<file path="src/rtl/csa_seq_accum.sv">
// Streaming multi-operand adder: one 3:2 carry-save row per accepted operand,
// then a single ripple-carry pass. Optional in_last port via CSA_ACC_LAST_EN.
module csa_seq_accum #(
    parameter int N        = 4,
    parameter int OPERANDS = 6
) (
    input  logic                             clk,
    input  logic                             rst,
    input  logic                             in_valid,
    output logic                             in_ready,
    input  logic [N-1:0]                     in_data,
`ifdef CSA_ACC_LAST_EN
    input  logic                             in_last,
`endif
    output logic                             out_valid,
    input  logic                             out_ready,
    output logic [N+$clog2(OPERANDS)-1:0]    out_sum
);

    localparam int W  = N + $clog2(OPERANDS);
    localparam int CW = $clog2(OPERANDS);

    typedef enum logic [1:0] {
        ST_ACCUM   = 2'd0,
        ST_RESOLVE = 2'd1,
        ST_OUTPUT  = 2'd2
    } state_t;

    function automatic logic [W-1:0] csa_sum(input logic [W-1:0] s, input logic [W-1:0] c,
                                             input logic [W-1:0] x);
        return s ^ c ^ x;
    endfunction

    function automatic logic [W-1:0] csa_carry(input logic [W-1:0] s, input logic [W-1:0] c,
                                               input logic [W-1:0] x);
        return ((s & c) | (s & x) | (c & x)) << 1;
    endfunction

    // The final carry-out is dropped: the width rule guarantees it is zero.
    function automatic logic [W-1:0] ripple_add(input logic [W-1:0] a, input logic [W-1:0] b);
        logic [W-1:0] s;
        logic         c;
        c = 1'b0;
        for (int i = 0; i < W; i++) begin
            s[i] = a[i] ^ b[i] ^ c;
            c    = (a[i] & b[i]) | (a[i] & c) | (b[i] & c);
        end
        return s;
    endfunction

    state_t          r_state;
    state_t          w_state_nxt;
    logic [W-1:0]    r_s;
    logic [W-1:0]    r_c;
    logic [W-1:0]    r_r;
    logic [CW-1:0]   r_cnt;
    logic            r_in_ready;
    logic            r_out_valid;
    logic            w_accept;
    logic            w_group_end;
    logic [W-1:0]    w_x;

    assign w_x      = {{(W-N){1'b0}}, in_data};
    assign w_accept = in_valid && r_in_ready;

`ifdef CSA_ACC_LAST_EN
    assign w_group_end = (r_cnt == CW'(OPERANDS - 1)) || in_last;
`else
    assign w_group_end = (r_cnt == CW'(OPERANDS - 1));
`endif

    // Next-state decode.
    always_comb begin
        w_state_nxt = r_state;
        case (r_state)
            ST_ACCUM: begin
                if (w_accept && w_group_end) begin
                    w_state_nxt = ST_RESOLVE;
                end else begin
                    w_state_nxt = ST_ACCUM;
                end
            end
            ST_RESOLVE: begin
                w_state_nxt = ST_OUTPUT;
            end
            ST_OUTPUT: begin
                if (out_ready) begin
                    w_state_nxt = ST_ACCUM;
                end else begin
                    w_state_nxt = ST_OUTPUT;
                end
            end
            default: begin
                w_state_nxt = ST_ACCUM;
            end
        endcase
    end

    // State register; handshake flags are registered from the next state.
    always_ff @(posedge clk or posedge rst) begin
        if (rst) begin
            r_state     <= ST_ACCUM;
            r_in_ready  <= 1'b0;
            r_out_valid <= 1'b0;
        end else begin
            r_state     <= w_state_nxt;
            r_in_ready  <= (w_state_nxt == ST_ACCUM);
            r_out_valid <= (w_state_nxt == ST_OUTPUT);
        end
    end

    // Carry-save accumulation, resolve and result hold.
    always_ff @(posedge clk or posedge rst) begin
        if (rst) begin
            r_s   <= {W{1'b0}};
            r_c   <= {W{1'b0}};
            r_r   <= {W{1'b0}};
            r_cnt <= {CW{1'b0}};
        end else begin
            case (r_state)
                ST_ACCUM: begin
                    if (w_accept) begin
                        r_s   <= csa_sum(r_s, r_c, w_x);
                        r_c   <= csa_carry(r_s, r_c, w_x);
                        r_cnt <= w_group_end ? {CW{1'b0}} : r_cnt + CW'(1);
                    end
                end
                ST_RESOLVE: begin
                    r_r <= ripple_add(r_s, r_c);
                    r_s <= {W{1'b0}};
                    r_c <= {W{1'b0}};
                end
                default: begin
                end
            endcase
        end
    end

    assign in_ready  = r_in_ready;
    assign out_valid = r_out_valid;
    assign out_sum   = r_r;

endmodule

</file>
<file path="config.mk">
export PLATFORM = ihp-sg13g2
export DESIGN_NAME = csa_seq_accum
export DESIGN_NICKNAME = d
export VERILOG_FILES = /design/src/rtl/csa_seq_accum.sv
export SDC_FILE = /design/constraint.sdc
export NUM_CORES = 1
export LEC_CHECK = 0
export BUFFER_PORTS_ARGS = -buffer_cell sg13g2_buf_2
export CAP_MARGIN = 20
export CELL_PAD_IN_SITES_DETAIL_PLACEMENT = 0
export CELL_PAD_IN_SITES_GLOBAL_PLACEMENT = 1
export CORE_MARGIN = 24
export CORE_UTILIZATION = 40
export CTS_CLUSTER_SIZE = 5
export DETAILED_ROUTE_END_ITERATION = 8
export PLACE_DENSITY = 0.8
export REMOVE_ABC_BUFFERS = 1
export SLEW_MARGIN = 20
export SYNTH_ARGS = -nofsm -noshare
export SYNTH_HDL_FRONTEND = slang
export SYNTH_SLANG_ARGS = --single-unit
</file>
<file path="constraint.sdc">
create_clock -name clk -period 1 [get_ports clk]
set_clock_uncertainty 0.15 [all_clocks]
set_input_delay 0.2 -clock clk [delete_from_list [all_inputs] [get_ports clk]]
set_output_delay 0.2 -clock clk [all_outputs]
set_load 0.05 [all_outputs]
</file>
Word-level counts from Yosys, hierarchy flattened
Index checks and enable logic that the tools add are counted.
- bits in registers: 28
- input port bits: 8
- add/sub/neg operators: 1
- equal/unequal tests: 5
- multiplexer cells: 8
- bitwise logic cells: 46
- reductions and logical operators: 7
- operators with widths (operator ; number):
    case mux 7 bit (2 select lines) ; 2
    bitwise AND 1 bit ; 16
    2-to-1 mux 7 bit ; 2
    XOR 1 bit ; 13
    bitwise AND 6 x 4 -> 6 bit ; 2
    OR 6 bit ; 2
    OR 1 bit ; 10
    XOR 7 x 4 -> 7 bit ; 1
    XOR 7 bit ; 1
    bitwise AND 6 bit ; 1
    case mux 2 bit (3 select lines) ; 1
    == test 2 bit (second input constant) ; 2
    zero test 2 bit ; 2
    AND reduction 2 bit ; 2
    adder 3 x 1 -> 3 bit (second input constant) ; 1
    == test 3 bit (second input constant) ; 1
    2-to-1 mux 3 bit ; 1
    == test 2 x 1 -> 1 bit (second input constant) ; 1
    logical AND 1 bit ; 2
    2-to-1 mux 2 bit ; 1
    inequality test 2 bit (second input constant) ; 1
    nonzero test 2 bit ; 1
    2-to-1 mux 1 bit ; 1

Logic depth before layout (Yosys ltp)
Gate-level depths: netlist of the first run.
- depth in word-level cells: 17
- gate-level depth with buffers: 7
- mapped depth without buffers: 5

Worst setup path after synthesis of the first run
OpenSTA, ideal clock, no wires.
- kind: flip-flop to flip-flop
- start: reg, netlist name out_valid
- end: reg r_s[2]
- arrival time: 0.915 ns
- required time: 0.722 ns
- setup slack: -0.193 ns
- stages on the path, launching flop included: 7
- buffers on the path: 2
- clock period less this slack: 1.193 ns
- cells stage by stage: dfrbpq_1 > nand3b_1 > buf_4 > or2_2 > buf_4 > or3_1 > o21ai_1
- RTL lines (element ; line ; RTL):
    end signal: assignment ; 115 ; r_s <= {W{1'b0}};
    end signal: assignment ; 123 ; r_s <= csa_sum(r_s, r_c, w_x);
    end signal: assignment ; 130 ; r_s <= {W{1'b0}};
    end: declaration ; 53 ; logic [W-1:0] r_s;

==> flow_summary.toml, run 1 <==
[grt]
gr-usage-all-layers_pct = 4.18
antenna_found_initial = 0
grt_max_degree = 9
overflow = 0
grt_pass1_wl_um = 8170
first_global_vias = 1352

[run_status]
violations = "negative setup slack"
outcome = "finished with violations"

[timing]
final_period_minus_worst_setup_slack_ns = 1.08
finalCritPeriodShare_pct = 108
finalMaxSlewViolations = 0
whs_ns = 0.0142
slew_headroom_pct = 91.3
drv_fanout = 0
final_hold_viol_count = 0
tightest_slew_ns = 0.217
setup_ws_ns = -0.0840
setup_tns_ns = -1.06
max_freq_mhz = 922
rsz0062_at_grt = "yes"
setup_viol = 19

[cells_and_area]
fill_cells = 352
post-route-cell-area_um2 = 3270
finalNetCount = 228
drive_gt1_share_pct = 28.6
syn_to_final_growth_pct = 22.6
antenna_cells = 0

[floorplanning]
start_util_pct = 43.3
core-area_um2 = 6170
die_h_um = 130
ios = 17
rows = 20
die_area_um2 = 16800
dieWidth_um = 130
well_tap_count = 0

[clock_tree]
cts.sinks = 26
tritoncts = "done"
clock_latency_ns = 0.20
clk_path_buf_depth = 2
cts.root.buffer_cell = "buf_4"
clkSlewWorstSetupHoldPaths_ns = 0.05
cts_buffers = 5
cts_hold_buf = 0
h-tree-depth = 2

[critical_path]
arrival_ns = 1.02
end_kind = "flip-flop"
cp.required_ns = 0.93
crit-reg2reg-launch = "out_valid$_DFF_PP0_"
crit_start = "out_valid$_DFF_PP0_"
crit_type = "reg -> reg"
cp_max_fo = 8
start_kind = "flip-flop"

[placed_design]
place_congestion = 0.489
dpl_worst_slack_ns = -0.197
placed_cell_area_um2 = 2930
portBuffers = 16
dp_hpwl_um = 3450

[routing]
num_vias = 1265
dr.pass1.iters = 4
drtIter0Drc = 65
via_per_inst = 5.75
ant_nets = 0
wirelength_um = 4790
drc = 0
wl_per_cell_um = 21.8

[synth]
synth_area_leaders = "dfrbpq_1, o21ai_1, nand2_1"
yosysSeqAreaShare_pct = 47.7
ys_types = 30
syn-cell-area_um2 = 2670
yosysWarnings = 1
synth_top_area_share_pct = 47.7
synth.avg_cell_area_um2 = 16.5
syn_inst = 162
synth_top_cell_by_area = "dfrbpq_1"
ys_ff_latch = 26

[worst_hold_path]
hold_path.class = "in -> reg"
hp-start = "out_ready"

[power_and_ir_drop]
p_per_area_nw_per_um2 = 1320
ir_worst_vdd_mv = 9.86
p_leak_nw = 201

[flow_run]
maxCapViolations = 0
-- Yosys cell counts, drive strengths merged --
cell type   n
xor2        5
and2        4
xnor2       8
o21ai      21
nand2b      3
nor2       13
nor2b       2
nand3b      2
inv         7
nand3       9
nand2      19
nor3        4
and4        2
a21o        5
dfrbpq     26
a22oi       2
a221oi      1
or2         2
nand4       6
a21oi       7
buf        11
and3        2
or3         1
-- cells by family (layout without fill, tap and decap cells) --
group | after synthesis | after routing | share of synthesized area (%)
xor gates and xnor gates | 13 | 13 | 7.07
and+or+nand+nor | 69 | 69 | 23.5
DFF | 26 | 26 | 47.7
buffers and inverters | 18 | 76 | 8.43
AOI/OAI and AO/OA | 36 | 36 | 13.3
-- timing repair --
item,CTS,global route
pin swaps,10,18
resized for setup,19,20
setup buffers,10,2
setup endpoints to repair,24,28
-- stage by stage --
step,instances,util [%],power (mW)
after floorplan,151,-,3.09
after global placement,206,47.5,3.56
after detailed placement,206,47.5,3.61
after CTS,222,51.6,4.20
after global routing,220,53.1,4.60
final,220,53.1,4.32
-- metal layers --
layer	share of wire, %	track usage [%]	routed length, µm
Metal2	56	11.0	2670
Metal4	2.8	0	133
Metal5	0	0	0
Metal3	42	6.25	2000
-- final timing paths --
path	slack, ns	depth (start not counted)	end
setup / recovery	-0.08	7	r_s[5]$_DFFE_PP0P_
hold / removal	0.01	2	out_valid$_DFF_PP0_
setup reg to reg	-0.08	7	r_s[5]$_DFFE_PP0P_
hold reg to reg	0.14	2	out_sum[3]$_DFFE_PP0P_
max in group asynchronous	0.28	3	out_sum[0]$_DFFE_PP0P_
min in group asynchronous	0.13	2	r_s[3]$_DFFE_PP0P_
-- registers in the layout, summed over array words and instances, names as in the netlist --
register   cells
in_ready       1
out_sum        7
out_valid      1
r_c            6
r_cnt          3
r_s            7
r_state        1
-- report_power, final --
part           total, mW  internal (mW)  switching, mW
clock network      0.423          0.191          0.231
registers           2.19           1.96          0.237
logic               1.70          0.785          0.919
-- placed cells by master (no fill, tap or decap), types with 2 or more instances in the layout --
master and instances:
nand3_1 9, and4_1 2, nand2_2 4, nand2_1 15
a21oi_2 6, nand4_1 6, nand3b_1 2, nor3_1 2
a21o_1 5, nor3_2 2, buf_4 8, nor2_1 8
nor2_2 5, buf_8 7, xnor2_1 8, inv_1 9
xor2_1 5, and2_1 3, buf_1 28, a22oi_1 2
o21ai_1 21, buf_2 24, dfrbpq_2 3, and3_1 2
dfrbpq_1 23, nand2b_1 2
-- worst max-delay path, stage by stage (launching register included) --
cell and delay (ns):
dfrbpq_1 0.19, nand3b_1 0.10, buf_4 0.10, buf_8 0.07, and2_2 0.13, buf_1 0.09, o21ai_1 0.08, o21ai_1 0.05
-- final cells by class --
cell class | instances | area (µm²) | share of cell area (%)
Clock buffer | 5 | 72.6 | 2.22
Clock inverter | 2 | 10.9 | 0.333
Multi-Input combinational cell | 118 | 1240 | 38.0
Timing Repair Buffer | 62 | 630 | 19.2
Inverter | 7 | 38.1 | 1.16
Sequential cell | 26 | 1280 | 39.1
Note: power is estimated with default switching activity, not from simulation.
==> run 2, diff against run 1 <==
--- a/config.mk
+++ b/config.mk
@@ -10,10 +10,10 @@
 export CELL_PAD_IN_SITES_DETAIL_PLACEMENT = 0
 export CELL_PAD_IN_SITES_GLOBAL_PLACEMENT = 1
 export CORE_MARGIN = 24
-export CORE_UTILIZATION = 40
+export CORE_UTILIZATION = 42
 export CTS_CLUSTER_SIZE = 5
 export DETAILED_ROUTE_END_ITERATION = 8
-export PLACE_DENSITY = 0.8
+export PLACE_DENSITY = 0.87
 export REMOVE_ABC_BUFFERS = 1
 export SLEW_MARGIN = 20
 export SYNTH_ARGS = -nofsm -noshare
==> flow_summary.toml, run 2 (synthesized netlist as in run 1, its figures left out) <==
[grt]
grt_pass1_wl_um = 7710
top_usage_layer = "Metal2"
antenna_found_initial = 0
grtUsagemetal3_pct = 6.15
grt_max_degree = 9
overflow = 0
use_metal4_pct = 0.202
gr-usage-all-layers_pct = 4.30
first_global_vias = 1253
use_metal2_pct = 11.5

[worst_hold_path]
hp-start = "out_ready"
hold_depth = 2
hold_path.class = "in -> reg"
whs_endpoint = "out_valid$_DFF_PP0_"

[critical_path]
worstReg2RegEnd = "r_cnt[1]$_DFFE_PP0P_"
arrival_ns = 1.05
worstPathCellList = "nand3b_1 > buf_1 > nor2_2 > nand2_2 > buf_2 > a21o_1"
crit-reg2reg-launch = "out_valid$_DFF_PP0_"
start_kind = "flip-flop"
rrSetupSlack_ns = -0.11
max_stage_delay_ns = 0.19
cp_slowest_cell = "dfrbpq_1"
critPathBufInv = 2
cp.required_ns = 0.94
cp_max_fo = 4
crit_type = "reg -> reg"
end_kind = "flip-flop"
crit_start = "out_valid$_DFF_PP0_"
crit_family = "simple AND/OR/NAND/NOR gates"
r2r.worst_path.cells = 6

[timing]
finalCritPeriodShare_pct = 111
rsz0062_at_grt = "yes"
final_period_minus_worst_setup_slack_ns = 1.11
final_hold_viol_count = 0
tightest_slew_ns = 0.191
setup_ws_ns = -0.111
setup_viol = 22
whs_ns = 0.0292
finalMaxSlewViolations = 0
drv_fanout = 0
max_freq_mhz = 900
slew_headroom_pct = 92.4
setup_tns_ns = -1.37

[run_status]
violations = "negative setup slack"
outcome = "finished with violations"

[cells_and_area]
syn_to_final_growth_pct = 21.8
antenna_cells = 0
final_common_cell = "buf_2"
post-route-cell-area_um2 = 3250
finalNetCount = 225
final_cell_mix = "buf_2, buf_1, o21ai_1, dfrbpq_1, nand2_1"
post-route-util_pct = 53.9
drive_gt1_share_pct = 31.8

[floorplanning]
die_area_um2 = 16300
well_tap_count = 0
start_util_pct = 44.3
die_h_um = 128
rows = 20
dieWidth_um = 128
core-area_um2 = 6020
ios = 17

[placed_design]
place_congestion = 0.487
placed_cell_area_um2 = 2900
dp_hpwl_um = 3600
dpl_worst_slack_ns = -0.159
portBuffers = 16

[clock_tree]
cts_hold_buf = 0
h-tree-depth = 2
clkSlewWorstSetupHoldPaths_ns = 0.05
cts.sinks = 26
cts_buffers = 5
cts.root.buffer_cell = "buf_4"
tritoncts = "done"
clock_latency_ns = 0.20
clk_path_buf_depth = 2

[power_and_ir_drop]
ir_worst_vdd_mv = 32.8
p_per_area_nw_per_um2 = 1330
p_leak_nw = 191

[routing]
num_vias = 1319
drtIter0Drc = 83
metal4_length_um = 182
via_per_inst = 6.08
dr.pass1.iters = 4
drc = 0
wl_metal2_um = 2820
ant_nets = 0
metal3_length_um = 1980
wl_per_cell_um = 22.9
wirelength_um = 4980

[flow_run]
maxCapViolations = 0
## run 2: cell count changes in the layout (fill, tap and decap cells not counted), sizes merged
cell | before | now
buf | 67 | 64
## run 2: routing by layer
metal	vias up	share of wire (%)
Metal1	683	-
Metal5	-	0
Metal2	602	57
Metal3	34	40
Metal4	0	3.7
## run 2: cell type report
cell class,instances,area (µm²)
multi-input combinational,118,1240
timing repair buffer,59,606
inverter,7,38.1
sequential,26,1280
clock buffer,5,72.6
fill,359,2770
clock inverter,2,10.9
## run 2: timing repair
action,4_1_cts,5_1_grt
endpoints found under the setup margin,19,26
gates resized for setup,23,21
pin swaps,15,5
setup buffers,7,4
## run 2: worst max path at each step
stage / to / cells past startpoint
floorplan: r_s[1]$_DFFE_PP0P_ / 4
global placement: r_c[3]$_DFFE_PP0P_ / 6
detailed placement: r_c[3]$_DFFE_PP0P_ / 6
CTS: out_sum[6]$_DFFE_PP0P_ / 5
global route: r_cnt[1]$_DFFE_PP0P_ / 6
finish: r_cnt[1]$_DFFE_PP0P_ / 6
## run 2: per-stage QoR
step                power, mW  std cells
detailed placement       3.60        200
finish                   4.34        217
global placement         3.53        200
CTS                      4.16        214
floorplan                3.09        151
global route             4.59        217
## run 2: power breakdown
group / internal, mW / total [mW] / switching (mW)
combinational: 0.765 / 1.71 / 0.944
clock: 0.191 / 0.427 / 0.235
sequential: 1.97 / 2.20 / 0.236
total: 2.92 / 4.34 / 1.42
## run 2: worst reg2reg max path, stage delays in order (launching register included)
cell and delay [ns]:
dfrbpq_1 0.19, nand3b_1 0.17, buf_1 0.11, nor2_2 0.07
nand2_2 0.09, buf_2 0.10, a21o_1 0.12
